===== config.mk =====
export PLATFORM = asap7
export DESIGN_NAME = axis_fifo_wr_arbiter
export DESIGN_NICKNAME = d
export VERILOG_FILES = /design/src/rtl/axis_serdes_pkg.sv /design/src/rtl/axis_fifo_wr_arbiter_rr_pick.sv /design/src/rtl/axis_fifo_wr_arbiter.sv
export SDC_FILE = /design/constraint.sdc
export NUM_CORES = 1
export LEC_CHECK = 0
export BUFFER_PORTS_ARGS = -buffer_cell BUFx4_ASAP7_75t_R
export CORE_MARGIN = 1
export CORE_UTILIZATION = 30
export CORNER = TC
export DETAILED_ROUTE_END_ITERATION = 6
export PLACE_DENSITY = 0.61
export SYNTH_ARGS = -nofsm -noshare
export SYNTH_HDL_FRONTEND = slang
export SYNTH_SLANG_ARGS = --single-unit

===== constraint.sdc =====
# times in ps, capacitances in fF
create_clock -name i_clk -period 259 [get_ports i_clk]
set_input_delay 38.85 -clock i_clk [delete_from_list [all_inputs] [get_ports i_clk]]
set_output_delay 38.85 -clock i_clk [all_outputs]
set_load 5 [all_outputs]

===== src/rtl/axis_serdes_pkg.sv =====
// Shared types and FIFO word layout for the AXI-Stream to FIFO write arbiter.
// Latency: n/a (types and constant functions only).
// Backpressure: n/a.
//
// FIFO word layout, MSB first: {source id, tlast, tdata}.
package axis_serdes_pkg;

  typedef enum logic [0:0] {
    IDLE   = 1'b0,
    STREAM = 1'b1
  } arb_state_t;

  // Bit position of tlast inside a FIFO word.
  function automatic int word_last_bit(input int logic_size);
    return logic_size;
  endfunction

  // LSB of the source-id field inside a FIFO word.
  function automatic int word_id_lsb(input int logic_size);
    return logic_size + 1;
  endfunction

  // Total FIFO word width.
  function automatic int word_width(input int logic_size, input int id_w);
    return logic_size + 1 + id_w;
  endfunction

endpackage


===== src/rtl/axis_fifo_wr_arbiter_rr_pick.sv =====
// Round-robin pick: first set request at or after start, wrapping modulo N.
// Latency: combinational.
// Backpressure: none; pure function of req and start.
//
// Ports:
//   req   - request vector
//   start - index scanned first (must be < N)
//   gnt   - one-hot winner (0 when no request)
//   idx   - binary index of the winner (don't-care when any=0)
//   any   - at least one request present
module rr_pick #(
  parameter  int N = 4,
  localparam int W = $clog2(N)
) (
  input  logic [N-1:0] req,
  input  logic [W-1:0] start,
  output logic [N-1:0] gnt,
  output logic [W-1:0] idx,
  output logic         any
);

  logic [N-1:0] rot;
  logic [W-1:0] off;
  logic [W:0]   sum;

  always_comb begin
    // Duplicating the vector and shifting right by start puts the request at
    // start in bit 0, so a plain lowest-bit priority encode gives the offset.
    rot = N'({req, req} >> start);
    any = |req;
    off = '0;
    // Scan downwards so the lowest set bit is the last one written.
    for (int k = N - 1; k >= 0; k--) begin
      if (rot[k]) off = W'(k);
    end
    // Explicit modulo so non-power-of-two N wraps correctly.
    sum = {1'b0, off} + {1'b0, start};
    if (sum >= (W+1)'(N)) sum = sum - (W+1)'(N);
    idx = sum[W-1:0];
    gnt = any ? (N'(1) << idx) : '0;
  end

endmodule


===== src/rtl/axis_fifo_wr_arbiter.sv =====
// Packet-aware round-robin arbiter sharing one FIFO write port among NUM_SRC AXI-Stream sources.
// Latency: 1 idle arbitration cycle per packet, then one beat per cycle; FIFO write is combinational with the handshake.
// Backpressure: i_fifo_wfull drops the owner's tready and the write in the same cycle; grant is held until tlast.
//
// Ports:
//   i_clk, i_rst   - FIFO write clock, synchronous active-high reset
//   i_s_tvalid/tdata/tlast, o_s_tready - per-source AXI-Stream slave ports
//   o_fifo_wr, o_fifo_wdata, i_fifo_wfull - FIFO write port, word = {id, last, data}
//   o_grant        - one-hot current owner, 0 when idle
//   o_busy         - a packet is in flight
module axis_fifo_wr_arbiter
  import axis_serdes_pkg::*;
#(
  parameter  int NUM_SRC    = 4,
  parameter  int LOGIC_SIZE = 8,
  localparam int ID_W       = $clog2(NUM_SRC),
  localparam int WORD_W     = word_width(LOGIC_SIZE, ID_W)
) (
  input  logic                                i_clk,
  input  logic                                i_rst,
  input  logic [NUM_SRC-1:0]                  i_s_tvalid,
  input  logic [NUM_SRC-1:0][LOGIC_SIZE-1:0]  i_s_tdata,
  input  logic [NUM_SRC-1:0]                  i_s_tlast,
  output logic [NUM_SRC-1:0]                  o_s_tready,
  output logic                                o_fifo_wr,
  output logic [WORD_W-1:0]                   o_fifo_wdata,
  input  logic                                i_fifo_wfull,
  output logic [NUM_SRC-1:0]                  o_grant,
  output logic                                o_busy
);

  localparam int LAST_BIT = word_last_bit(LOGIC_SIZE);
  localparam int ID_LSB   = word_id_lsb(LOGIC_SIZE);

  arb_state_t         state, state_nxt;
  logic [ID_W-1:0]    rr_ptr, rr_ptr_nxt;
  logic [ID_W-1:0]    owner, owner_nxt;
  logic [NUM_SRC-1:0] grant, grant_nxt;

  logic [NUM_SRC-1:0] pick_gnt;
  logic [ID_W-1:0]    pick_idx;
  logic               pick_any;

  rr_pick #(
    .N (NUM_SRC)
  ) u_rr_pick (
    .req   (i_s_tvalid),
    .start (rr_ptr),
    .gnt   (pick_gnt),
    .idx   (pick_idx),
    .any   (pick_any)
  );

  always_ff @(posedge i_clk) begin
    if (i_rst) begin
      state  <= IDLE;
      rr_ptr <= '0;
      owner  <= '0;
      grant  <= '0;
    end else begin
      state  <= state_nxt;
      rr_ptr <= rr_ptr_nxt;
      owner  <= owner_nxt;
      grant  <= grant_nxt;
    end
  end

  always_comb begin
    state_nxt    = state;
    rr_ptr_nxt   = rr_ptr;
    owner_nxt    = owner;
    grant_nxt    = grant;
    o_s_tready   = '0;
    o_fifo_wr    = 1'b0;
    o_fifo_wdata = '0;

    // Word is always formed from the registered owner; it is only meaningful
    // when o_fifo_wr is high.
    o_fifo_wdata[LOGIC_SIZE-1:0] = i_s_tdata[owner];
    o_fifo_wdata[LAST_BIT]       = i_s_tlast[owner];
    o_fifo_wdata[ID_LSB +: ID_W] = owner;

    case (state)
      IDLE: begin
        if (pick_any) begin
          state_nxt = STREAM;
          owner_nxt = pick_idx;
          grant_nxt = pick_gnt;
        end
      end
      STREAM: begin
        o_s_tready[owner] = !i_fifo_wfull;
        o_fifo_wr         = i_s_tvalid[owner] && !i_fifo_wfull;
        if (o_fifo_wr && i_s_tlast[owner]) begin
          state_nxt  = IDLE;
          grant_nxt  = '0;
          rr_ptr_nxt = (owner == ID_W'(NUM_SRC - 1)) ? '0 : owner + 1'b1;
        end
      end
      default: state_nxt = IDLE;
    endcase

    // A reset cycle must not accept or write anything, even mid-packet.
    if (i_rst) begin
      o_s_tready = '0;
      o_fifo_wr  = 1'b0;
    end
  end

  assign o_grant = grant;
  assign o_busy  = (state == STREAM);

endmodule


==> results.sh, run 1 <==
export IMPL_rows=26
export IMPL_synth_avg_cell_area_um2=0.105
export IMPL_final_area_um2=27.5
export IMPL_clock_sinks=9
export IMPL_final_fill_count=301
export IMPL_wl_per_cell_um=1.60
export IMPL_synth_area_um2=16.1
export IMPL_crit_path_end_kind="output pin"
export IMPL_p_leak_nw=29.0
export IMPL_final_util_pct=53.7
export IMPL_die_height_um=9.32
export IMPL_vias=1675
export IMPL_drt_pass1_iter_count=2
export IMPL_status="finished with violations"
export IMPL_hold_path_endpoint="owner[0]$_SDFFE_PP0P_"
export IMPL_crit_start="owner[1]$_SDFFE_PP0P_"
export IMPL_yosysSeqAreaShare_pct=16.3
export IMPL_route_detailed_drc=0
export IMPL_viasPerCell=5.84
export IMPL_skew_ps=2.61
export IMPL_final_cells=287
export IMPL_worst_slew_pin_transition_ps=73.0
export IMPL_violations="setup timing"
export IMPL_start_util_pct=31.5
export IMPL_ys_ff_latch=9
export IMPL_cts_root_buffer="BUFx2"
export IMPL_layout_commonest_cell="BUFx4"
export IMPL_dp_cells=276
export IMPL_finalSetupViolations=20
export IMPL_first_iter_violations=34
export IMPL_gp_congestion=0.507
export IMPL_wl_m2_um=177
export IMPL_maxSlewViolCount=0
export IMPL_grt_max_degree=16
export IMPL_path_class="reg2out"
export IMPL_fin_nets=279
export IMPL_critPathArrivalTime_ps=263
export IMPL_numCtsBuffers=3
export IMPL_synth_fp_nets=196
export IMPL_min_from="i_rst"
export IMPL_layout_common_cells="BUFx4, BUFx6f, AO21x1, INVx1, BUFx3"
export IMPL_ant_nets=0
export IMPL_hold_ws_ps=21.3
export IMPL_total_power_w=0.000236
export IMPL_dp_hpwl_um=364
export IMPL_fmax_mhz=3310
export IMPL_route_m3_wl_um=209
export IMPL_diodes=0
export IMPL_clock_latency_ps=39
export IMPL_ys_warnings_count=1
export IMPL_whs_path_depth=2
export IMPL_vdd_drop_max_v=0.00148
export IMPL_ios=64
export IMPL_start_kind="flip-flop"
export IMPL_r2r_end="o_grant[1]$_SDFFE_PP0P_"
export IMPL_wl_m4_um=23
export IMPL_r2r_cells=9
export IMPL_first_global_vias=1681
export IMPL_cap_violations=0
export IMPL_setup_ws_ps=-43.0
export IMPL_ys_types=33
export IMPL_required_ps=220
export IMPL_coreArea_um2=51.2
export IMPL_final_period_utilization_pct=117
export IMPL_max_clock_path_buffers=2
export IMPL_area_growth_pct=70.8
export IMPL_power_density_nw_per_um2=8570
export IMPL_rsz0062_at_grt="true"
export IMPL_slew_headroom_pct=77.2
export IMPL_layout_drive_gt1_share_pct=67.7
export IMPL_r2r_start="owner[1]$_SDFFE_PP0P_"
export IMPL_drt_wl_total_um=458
export IMPL_cts_htree_levels=1
export IMPL_hold_viol=0
export IMPL_highest_layer="M5"
export IMPL_io_buffers=63
export IMPL_period_needed_ps=302
export IMPL_die_w_um=9.32
export IMPL_worstPathMaxFanout=5
export IMPL_worst_hold_path_type="in2reg"
export IMPL_placed_area_um2=24.9
export IMPL_overflow=0
export IMPL_rrSetupSlack_ps=-21
export IMPL_syn_inst=153
export IMPL_track_usage_pct=6.43
export IMPL_clkTransAtPathRegs_ps=19
export IMPL_dieArea_um2=86.9
export IMPL_grt_pass1_wl_um=735
export IMPL_cts_tree="done"
[critical path, cell delays in order (launching register included)]
cell and delay, ps:
DFFHQNx1 60, BUFx6f 24, NAND2x1 9, OA211x2 34, OR3x2 37, OR3x1 31
INVx2 9, BUFx6f 18
[state kept, by name, indices dropped and copies added (netlist names)]
name,count
rr_ptr,2
owner,2
o_busy,1
o_grant,4
[layer usage]
layer / track usage [%] / vias to the layer above
M1: - / 703
M2: 14.0 / 828
M3: 12.2 / 93
M4: 1.22 / 51
M5: 4.11 / 0
M6: 0 / 0
M7: 0 / -
[report_power, final]
group	total, W	leakage (nW)	internal, W	switching [W]
Sequential	0.0000487	2.01	0.0000457	0.00000303
Combinational	0.000157	26.7	0.0000918	0.0000648
Clock	0.0000305	0.273	0.0000156	0.0000149
Total	0.000236	29.0	0.000153	0.0000827
[layout make-up]
type | instances | area, um2 | share of cell area (%)
Tap cell | 52 | 1.52 | 5.51
Clock buffer | 4 | 0.292 | 1.06
Inverter | 21 | 0.991 | 3.61
Timing Repair Buffer | 89 | 10.1 | 36.6
Multi-Input combinational cell | 112 | 12.0 | 43.7
Sequential cell | 9 | 2.62 | 9.54
[synth_stat cells]
master	number	share of area (%)
OA21x2	12	7.6
MAJx2	1	0.82
BUFx6f	1	0.91
OR3x1	3	1.6
AND3x1	1	0.54
AO32x1	1	0.72
XOR2x2	1	1.0
AND5x1	1	0.72
OAI22x1	1	0.91
AOI211x1	2	2.2
OA22x2	2	1.8
BUFx3	1	0.54
OR2x2	12	6.5
DFFHQNx1	9	16
AO21x1	18	9.8
AOI22x1	3	2.7
OA211x2	11	8.0
OR3x2	2	1.3
INVx1	19	5.2
AOI21x1	1	0.72
AND2x2	18	9.8
OR5x1	3	2.2
INVx2	2	0.72
AND4x1	2	1.3
BUFx4f	2	1.4
AO33x2	1	0.91
NAND2x1	6	3.3
AO22x1	2	1.6
AO222x2	1	1.1
OA222x2	1	1.1
NOR2x1	4	2.2
BUFx2	7	3.2
OAI21x1	2	1.4
[worst max path at each step]
stage	slack, ps	end
3_3_place_gp	-7	o_fifo_wr
6_report	-43	o_fifo_wr
3_5_place_dp	-9	o_fifo_wr
2_1_floorplan	2	o_fifo_wr
4_1_cts	-44	o_fifo_wr
5_1_grt	-52	o_fifo_wr
[logic make-up (layout without fill, tap and decap cells)]
logic type	Yosys count	count (layout)	synth area share, %
AO/OA/AOI/OAI	58	58	40.6
AND/OR/NAND/NOR	52	52	29.3
buffers and inverters	32	114	12.0
flip-flops	9	9	16.3
adder cells (fa/ha/maj)	1	1	0.815
XOR/XNOR	1	1	0.996
[metrics by stage]
stage          setup TNS [ps]  setup slack, ps
6_report                 -528            -43.0
5_1_grt                  -663            -51.6
4_1_cts                  -389            -43.8
3_5_place_dp            -26.1            -9.16
3_3_place_gp            -23.2            -7.44
2_1_floorplan               0             2.36
[what timing repair did]
action | in CTS | in global routing
cloned | 2 | 0
setup buffers | 4 | 1
setup endpoints to repair | 18 | 21
gates resized for setup | 38 | 12
hold buffers | 0 | 0
pin swaps | 11 | 9
Power figures use the tool's default switching activity.
==> run 2: changes to the inputs <==
- CTS_BUF_LIST: unset -> BUFx4_ASAP7_75t_R BUFx8_ASAP7_75t_R
==> run 2 against run 1 <==
Net effect:
- the flow still finishes with violations (setup timing)
- sequential power about the same
- count of clock-buffer cells in the layout unchanged
- sequential share of layout area is 0.10 points lower
- combinational power about the same
- total power grew 5.4%
- clock skew fell by 0.95 ps
- non-clock buffer count stayed put
- maximum frequency fell by 2.1%
- critical path depth stayed put
- die area is the same
- final cell count unchanged
- core utilization increased by 0.57 points
==> results.sh, run 2 (synthesis results as in run 1) <==
export IMPL_diodes=0
export IMPL_p_leak_nw=29.3
export IMPL_largest_reg_flops=4
export IMPL_vias=1682
export IMPL_status="finished with violations"
export IMPL_fmax_mhz=3240
export IMPL_vdd_drop_max_v=0.00190
export IMPL_setup_ws_ps=-49.5
export IMPL_dp_hpwl_um=364
export IMPL_finalSetupViolations=20
export IMPL_die_w_um=9.32
export IMPL_cap_violations=0
export IMPL_route_detailed_drc=0
export IMPL_drt_pass1_iter_count=2
export IMPL_drt_wl_total_um=462
export IMPL_path_class="reg2out"
export IMPL_cts_root_buffer="BUFx4"
export IMPL_worstPathMaxFanout=5
export IMPL_required_ps=220
export IMPL_hold_viol=0
export IMPL_maxSlewViolCount=0
export IMPL_viasPerCell=5.86
export IMPL_skew_ps=1.66
export IMPL_clock_sinks=9
export IMPL_grt_pass1_wl_um=741
export IMPL_worst_slew_pin_transition_ps=73.7
export IMPL_die_height_um=9.32
export IMPL_dieArea_um2=86.9
export IMPL_hold_ws_ps=14.7
export IMPL_period_needed_ps=308
export IMPL_layout_drive_gt1_share_pct=68.1
export IMPL_crit_start="owner[1]$_SDFFE_PP0P_"
export IMPL_slew_headroom_pct=77.0
export IMPL_min_from="i_rst"
export IMPL_worst_hold_path_type="in2reg"
export IMPL_power_density_nw_per_um2=8940
export IMPL_layout_commonest_cell="BUFx4"
export IMPL_max_clock_path_buffers=2
export IMPL_multiInputGateArea_um2=12.2
export IMPL_rsz0062_at_grt="true"
export IMPL_final_period_utilization_pct=119
export IMPL_hold_buffers=0
export IMPL_ios=64
export IMPL_track_usage_pct=6.52
export IMPL_clkTransAtPathRegs_ps=15
export IMPL_dpl_worst_slack_ps=-9.16
export IMPL_seq_area_um2=2.62
export IMPL_io_buffers=63
export IMPL_fin_nets=279
export IMPL_clock_latency_ps=47
export IMPL_layout_common_cells="BUFx4, BUFx6f, AO21x1, INVx1, BUFx3"
export IMPL_first_iter_violations=34
export IMPL_wl_per_cell_um=1.61
export IMPL_cts_htree_levels=1
export IMPL_cts_tree="done"
export IMPL_critPathArrivalTime_ps=270
export IMPL_violations="setup timing"
export IMPL_first_global_vias=1674
export IMPL_gp_congestion=0.507
export IMPL_rows=26
export IMPL_coreArea_um2=51.2
export IMPL_grt_max_degree=16
export IMPL_numCtsBuffers=3
export IMPL_start_kind="flip-flop"
export IMPL_start_util_pct=31.5
export IMPL_area_growth_pct=72.6
export IMPL_ant_nets=0
export IMPL_crit_path_end_kind="output pin"
export IMPL_final_fill_count=292
export IMPL_overflow=0
export IMPL_r2r_start="owner[1]$_SDFFE_PP0P_"
[run 2: cell types whose count changed in the layout (fill, tap and decap cells not counted)]
| cell | before | now |
|---|---|---|
| AND5x2 | 0 | 1 |
| BUFx2 | 5 | 1 |
| BUFx4 | 49 | 53 |
| AND5x1 | 1 | 0 |
[run 2: cell type report]
type	count	share of cell area (%)
well taps	52	5.46
multi-input cells	112	43.9
inverters	21	3.57
repair buffers	89	36.2
flip-flops and latches	9	9.44
clock buffers	4	1.47
[run 2: report_power, final]
part | internal [W] | leakage, nW | switching [W] | total [W]
Clock | 0.0000275 | 0.477 | 0.0000151 | 0.0000426
Combinational | 0.0000919 | 26.8 | 0.0000649 | 0.000157
Sequential | 0.0000459 | 2.01 | 0.00000304 | 0.0000489
Total | 0.000165 | 29.3 | 0.0000830 | 0.000248
[run 2: final timing paths]
check,slack (ps),cells after the start,end
setup reg to reg,-20,9,o_grant[1]$_SDFFE_PP0P_
hold / removal,15,2,owner[0]$_SDFFE_PP0P_
hold reg to reg,78,2,o_grant[2]$_SDFFE_PP0P_
setup / recovery,-49,7,o_fifo_wr
[run 2: timing repair]
item,4_1_cts,5_1_grt
gates cloned,2,0
pin swaps,11,10
endpoints found under the setup margin,16,20
resized for setup,41,10
setup buffers,4,1
[run 2: worst max-delay path: stages (launching register included)]
cell and delay, ps:
DFFHQNx1 59, BUFx6f 24, NAND2x1 9, OA211x2 34, OR3x2 37, OR3x1 31
INVx2 9, BUFx6f 18
[run 2: metal layers]
metal	wire length, um	track usage [%]
M6	0	0
M4	24	1.31
M5	51	4.70
M3	206	11.9
M7	0	0
M2	179	14.2
[run 2: through the flow]
stage               instance area, um2  power (W)  std cells  utilization, %  TNS (ps)
global route                      27.8   0.000256        287            54.3      -723
global placement                  24.9   0.000185        276            48.7     -23.2
finish                            27.8   0.000248        287            54.3      -602
CTS                               27.1   0.000244        286            53.0      -464
floorplan                         16.1   0.000137        153               -         0
detailed placement                24.9   0.000185        276            48.7     -26.1
==> run 3: changes to the inputs <==
- CELL_PAD_IN_SITES_DETAIL_PLACEMENT: unset -> 1
- CELL_PAD_IN_SITES_GLOBAL_PLACEMENT: unset -> 1
- CORE_ASPECT_RATIO: unset -> 0.8
- PLACE_DENSITY: 0.61 -> 0.78
==> run 3 against run 2 <==
Net effect:
- final cell count shrank 0.70%
- clock skew is essentially flat
- combinational power is essentially flat
- maximum frequency shrank 0.88%
- count of clock-buffer cells in the layout is the same
- the run still ends with setup timing unresolved
- first-iteration DRC count shrank 15%
==> results.sh, run 3 (synthesis results as in run 1) <==
export IMPL_status="finished with violations"
export IMPL_violations="setup timing"
export IMPL_finalSetupViolations=20
export IMPL_dp_cells=273
export IMPL_cts_htree_levels=1
export IMPL_hold_viol=0
export IMPL_crit_path_end_kind="output pin"
export IMPL_final_period_utilization_pct=120
export IMPL_clkTransAtPathRegs_ps=15
export IMPL_seq_area_um2=2.62
export IMPL_skew_ps=1.62
export IMPL_numCtsBuffers=3
export IMPL_ant_nets=0
export IMPL_rsz0062_at_grt="true"
export IMPL_vias=1767
export IMPL_viasPerCell=6.20
export IMPL_cap_violations=0
export IMPL_coreArea_um2=50.6
export IMPL_hold_buffers=0
export IMPL_crit_path_cell_trace="BUFx3 > NAND2x1 > OA211x2 > OR3x2 > OR3x1 > INVx2 > BUFx6f"
export IMPL_gp_congestion=0.522
export IMPL_worstPathMaxFanout=5
export IMPL_rows=23
export IMPL_die_w_um=10.2
export IMPL_overflow=0
export IMPL_layout_common_cells="BUFx4, BUFx3, BUFx6f, AO21x1, INVx1"
export IMPL_worst_hold_path_type="in2reg"
export IMPL_route_detailed_drc=0
export IMPL_p_leak_nw=29.2
export IMPL_final_util_pct=54.5
export IMPL_clock_latency_ps=47
export IMPL_final_cells=285
export IMPL_layout_commonest_cell="BUFx4"
export IMPL_max_clock_path_buffers=2
export IMPL_first_iter_violations=29
export IMPL_start_kind="flip-flop"
export IMPL_die_height_um=8.55
export IMPL_start_util_pct=31.8
export IMPL_grt_max_degree=11
export IMPL_total_power_w=0.000251
export IMPL_power_density_nw_per_um2=9080
export IMPL_drt_wl_total_um=535
export IMPL_dieArea_um2=87.1
export IMPL_path_delay_family="simple AND/OR/NAND/NOR gates"
export IMPL_area_growth_pct=71.5
export IMPL_vdd_drop_max_v=0.00302
export IMPL_grt_pass1_wl_um=819
export IMPL_period_needed_ps=311
export IMPL_crit_buf_inv=3
export IMPL_ios=64
export IMPL_dp_hpwl_um=424
export IMPL_clock_sinks=9
export IMPL_cp_slowest_cell="DFFHQNx1"
export IMPL_slowest_delay_ps=57
export IMPL_path_class="reg2out"
export IMPL_drt_pass1_iter_count=2
export IMPL_track_usage_pct=7.32
export IMPL_wl_per_cell_um=1.88
export IMPL_largest_reg_flops=4
export IMPL_fin_nets=283
export IMPL_required_ps=220
export IMPL_cts_tree="done"
export IMPL_final_fill_count=405
export IMPL_cts_root_buffer="BUFx4"
export IMPL_fmax_mhz=3210
export IMPL_first_global_vias=1702
export IMPL_io_buffers=63
export IMPL_slew_headroom_pct=76.3
export IMPL_worst_slew_pin_transition_ps=75.7
export IMPL_multiInputGateArea_um2=12.0
export IMPL_diodes=0
export IMPL_maxSlewViolCount=0
export IMPL_critPathArrivalTime_ps=272
export IMPL_setup_ws_ps=-52.2
export IMPL_layout_drive_gt1_share_pct=68.2
[run 3: cell types whose count changed in the layout (fill, tap and decap cells not counted), sizes merged]
cell | before | now
BUF | 93 | 97
[run 3: stage by stage]
step                cell area (um2)  hold WS (ps)  TNS [ps]  setup slack [ps]
finish                         27.6          14.6      -763             -52.2
global route                   27.6          14.7      -900             -59.4
CTS                            27.1          15.1      -625             -49.0
detailed placement             24.9          66.3     -26.6             -11.2
global placement               24.9          67.3     -10.6             -8.31
floorplan                      16.1          61.7         0              2.36
[run 3: layout make-up]
class,instances,area share (%)
Inverter,21,3.59
Multi-Input combinational cell,112,43.5
Tap cell,46,4.86
Clock buffer,4,1.48
Timing Repair Buffer,93,37.0
Sequential cell,9,9.51
[run 3: routing by layer]
| metal | track usage (%) | wire, um |
|---|---|---|
| M7 | 0 | 0 |
| M6 | 0 | 0 |
| M5 | 2.81 | 28 |
| M4 | 1.53 | 37 |
| M3 | 13.4 | 246 |
| M2 | 18.0 | 222 |
[run 3: worst register-to-register path: stages (launching register included)]
cell and delay [ps]:
DFFHQNx1 57, BUFx3 23, BUFx6f 21, BUFx4f 22, NAND2x1 9, OA211x2 36, OR3x2 43, OR2x2 32
AO33x2 43
[run 3: repair_timing]
item                       in CTS  in global routing
pin swaps                      20                  3
cloned                          2                  0
setup buffers                   4                  2
resized for setup              43                  7
setup endpoints to repair      16                 22
[run 3: worst paths after layout]
check	depth (start not counted)	slack [ps]	from	to
max	7	-52	owner[1]$_SDFFE_PP0P_	o_fifo_wr
min	2	15	i_rst	owner[0]$_SDFFE_PP0P_
max reg2reg	8	-31	owner[1]$_SDFFE_PP0P_	o_grant[2]$_SDFFE_PP0P_
min reg2reg	2	80	o_grant[2]$_SDFFE_PP0P_	o_grant[2]$_SDFFE_PP0P_
[run 3: report_power, final]
| part | switching [W] | internal (W) |
|---|---|---|
| sequential | 0.00000269 | 0.0000459 |
| clock | 0.0000154 | 0.0000275 |
| combinational | 0.0000669 | 0.0000923 |
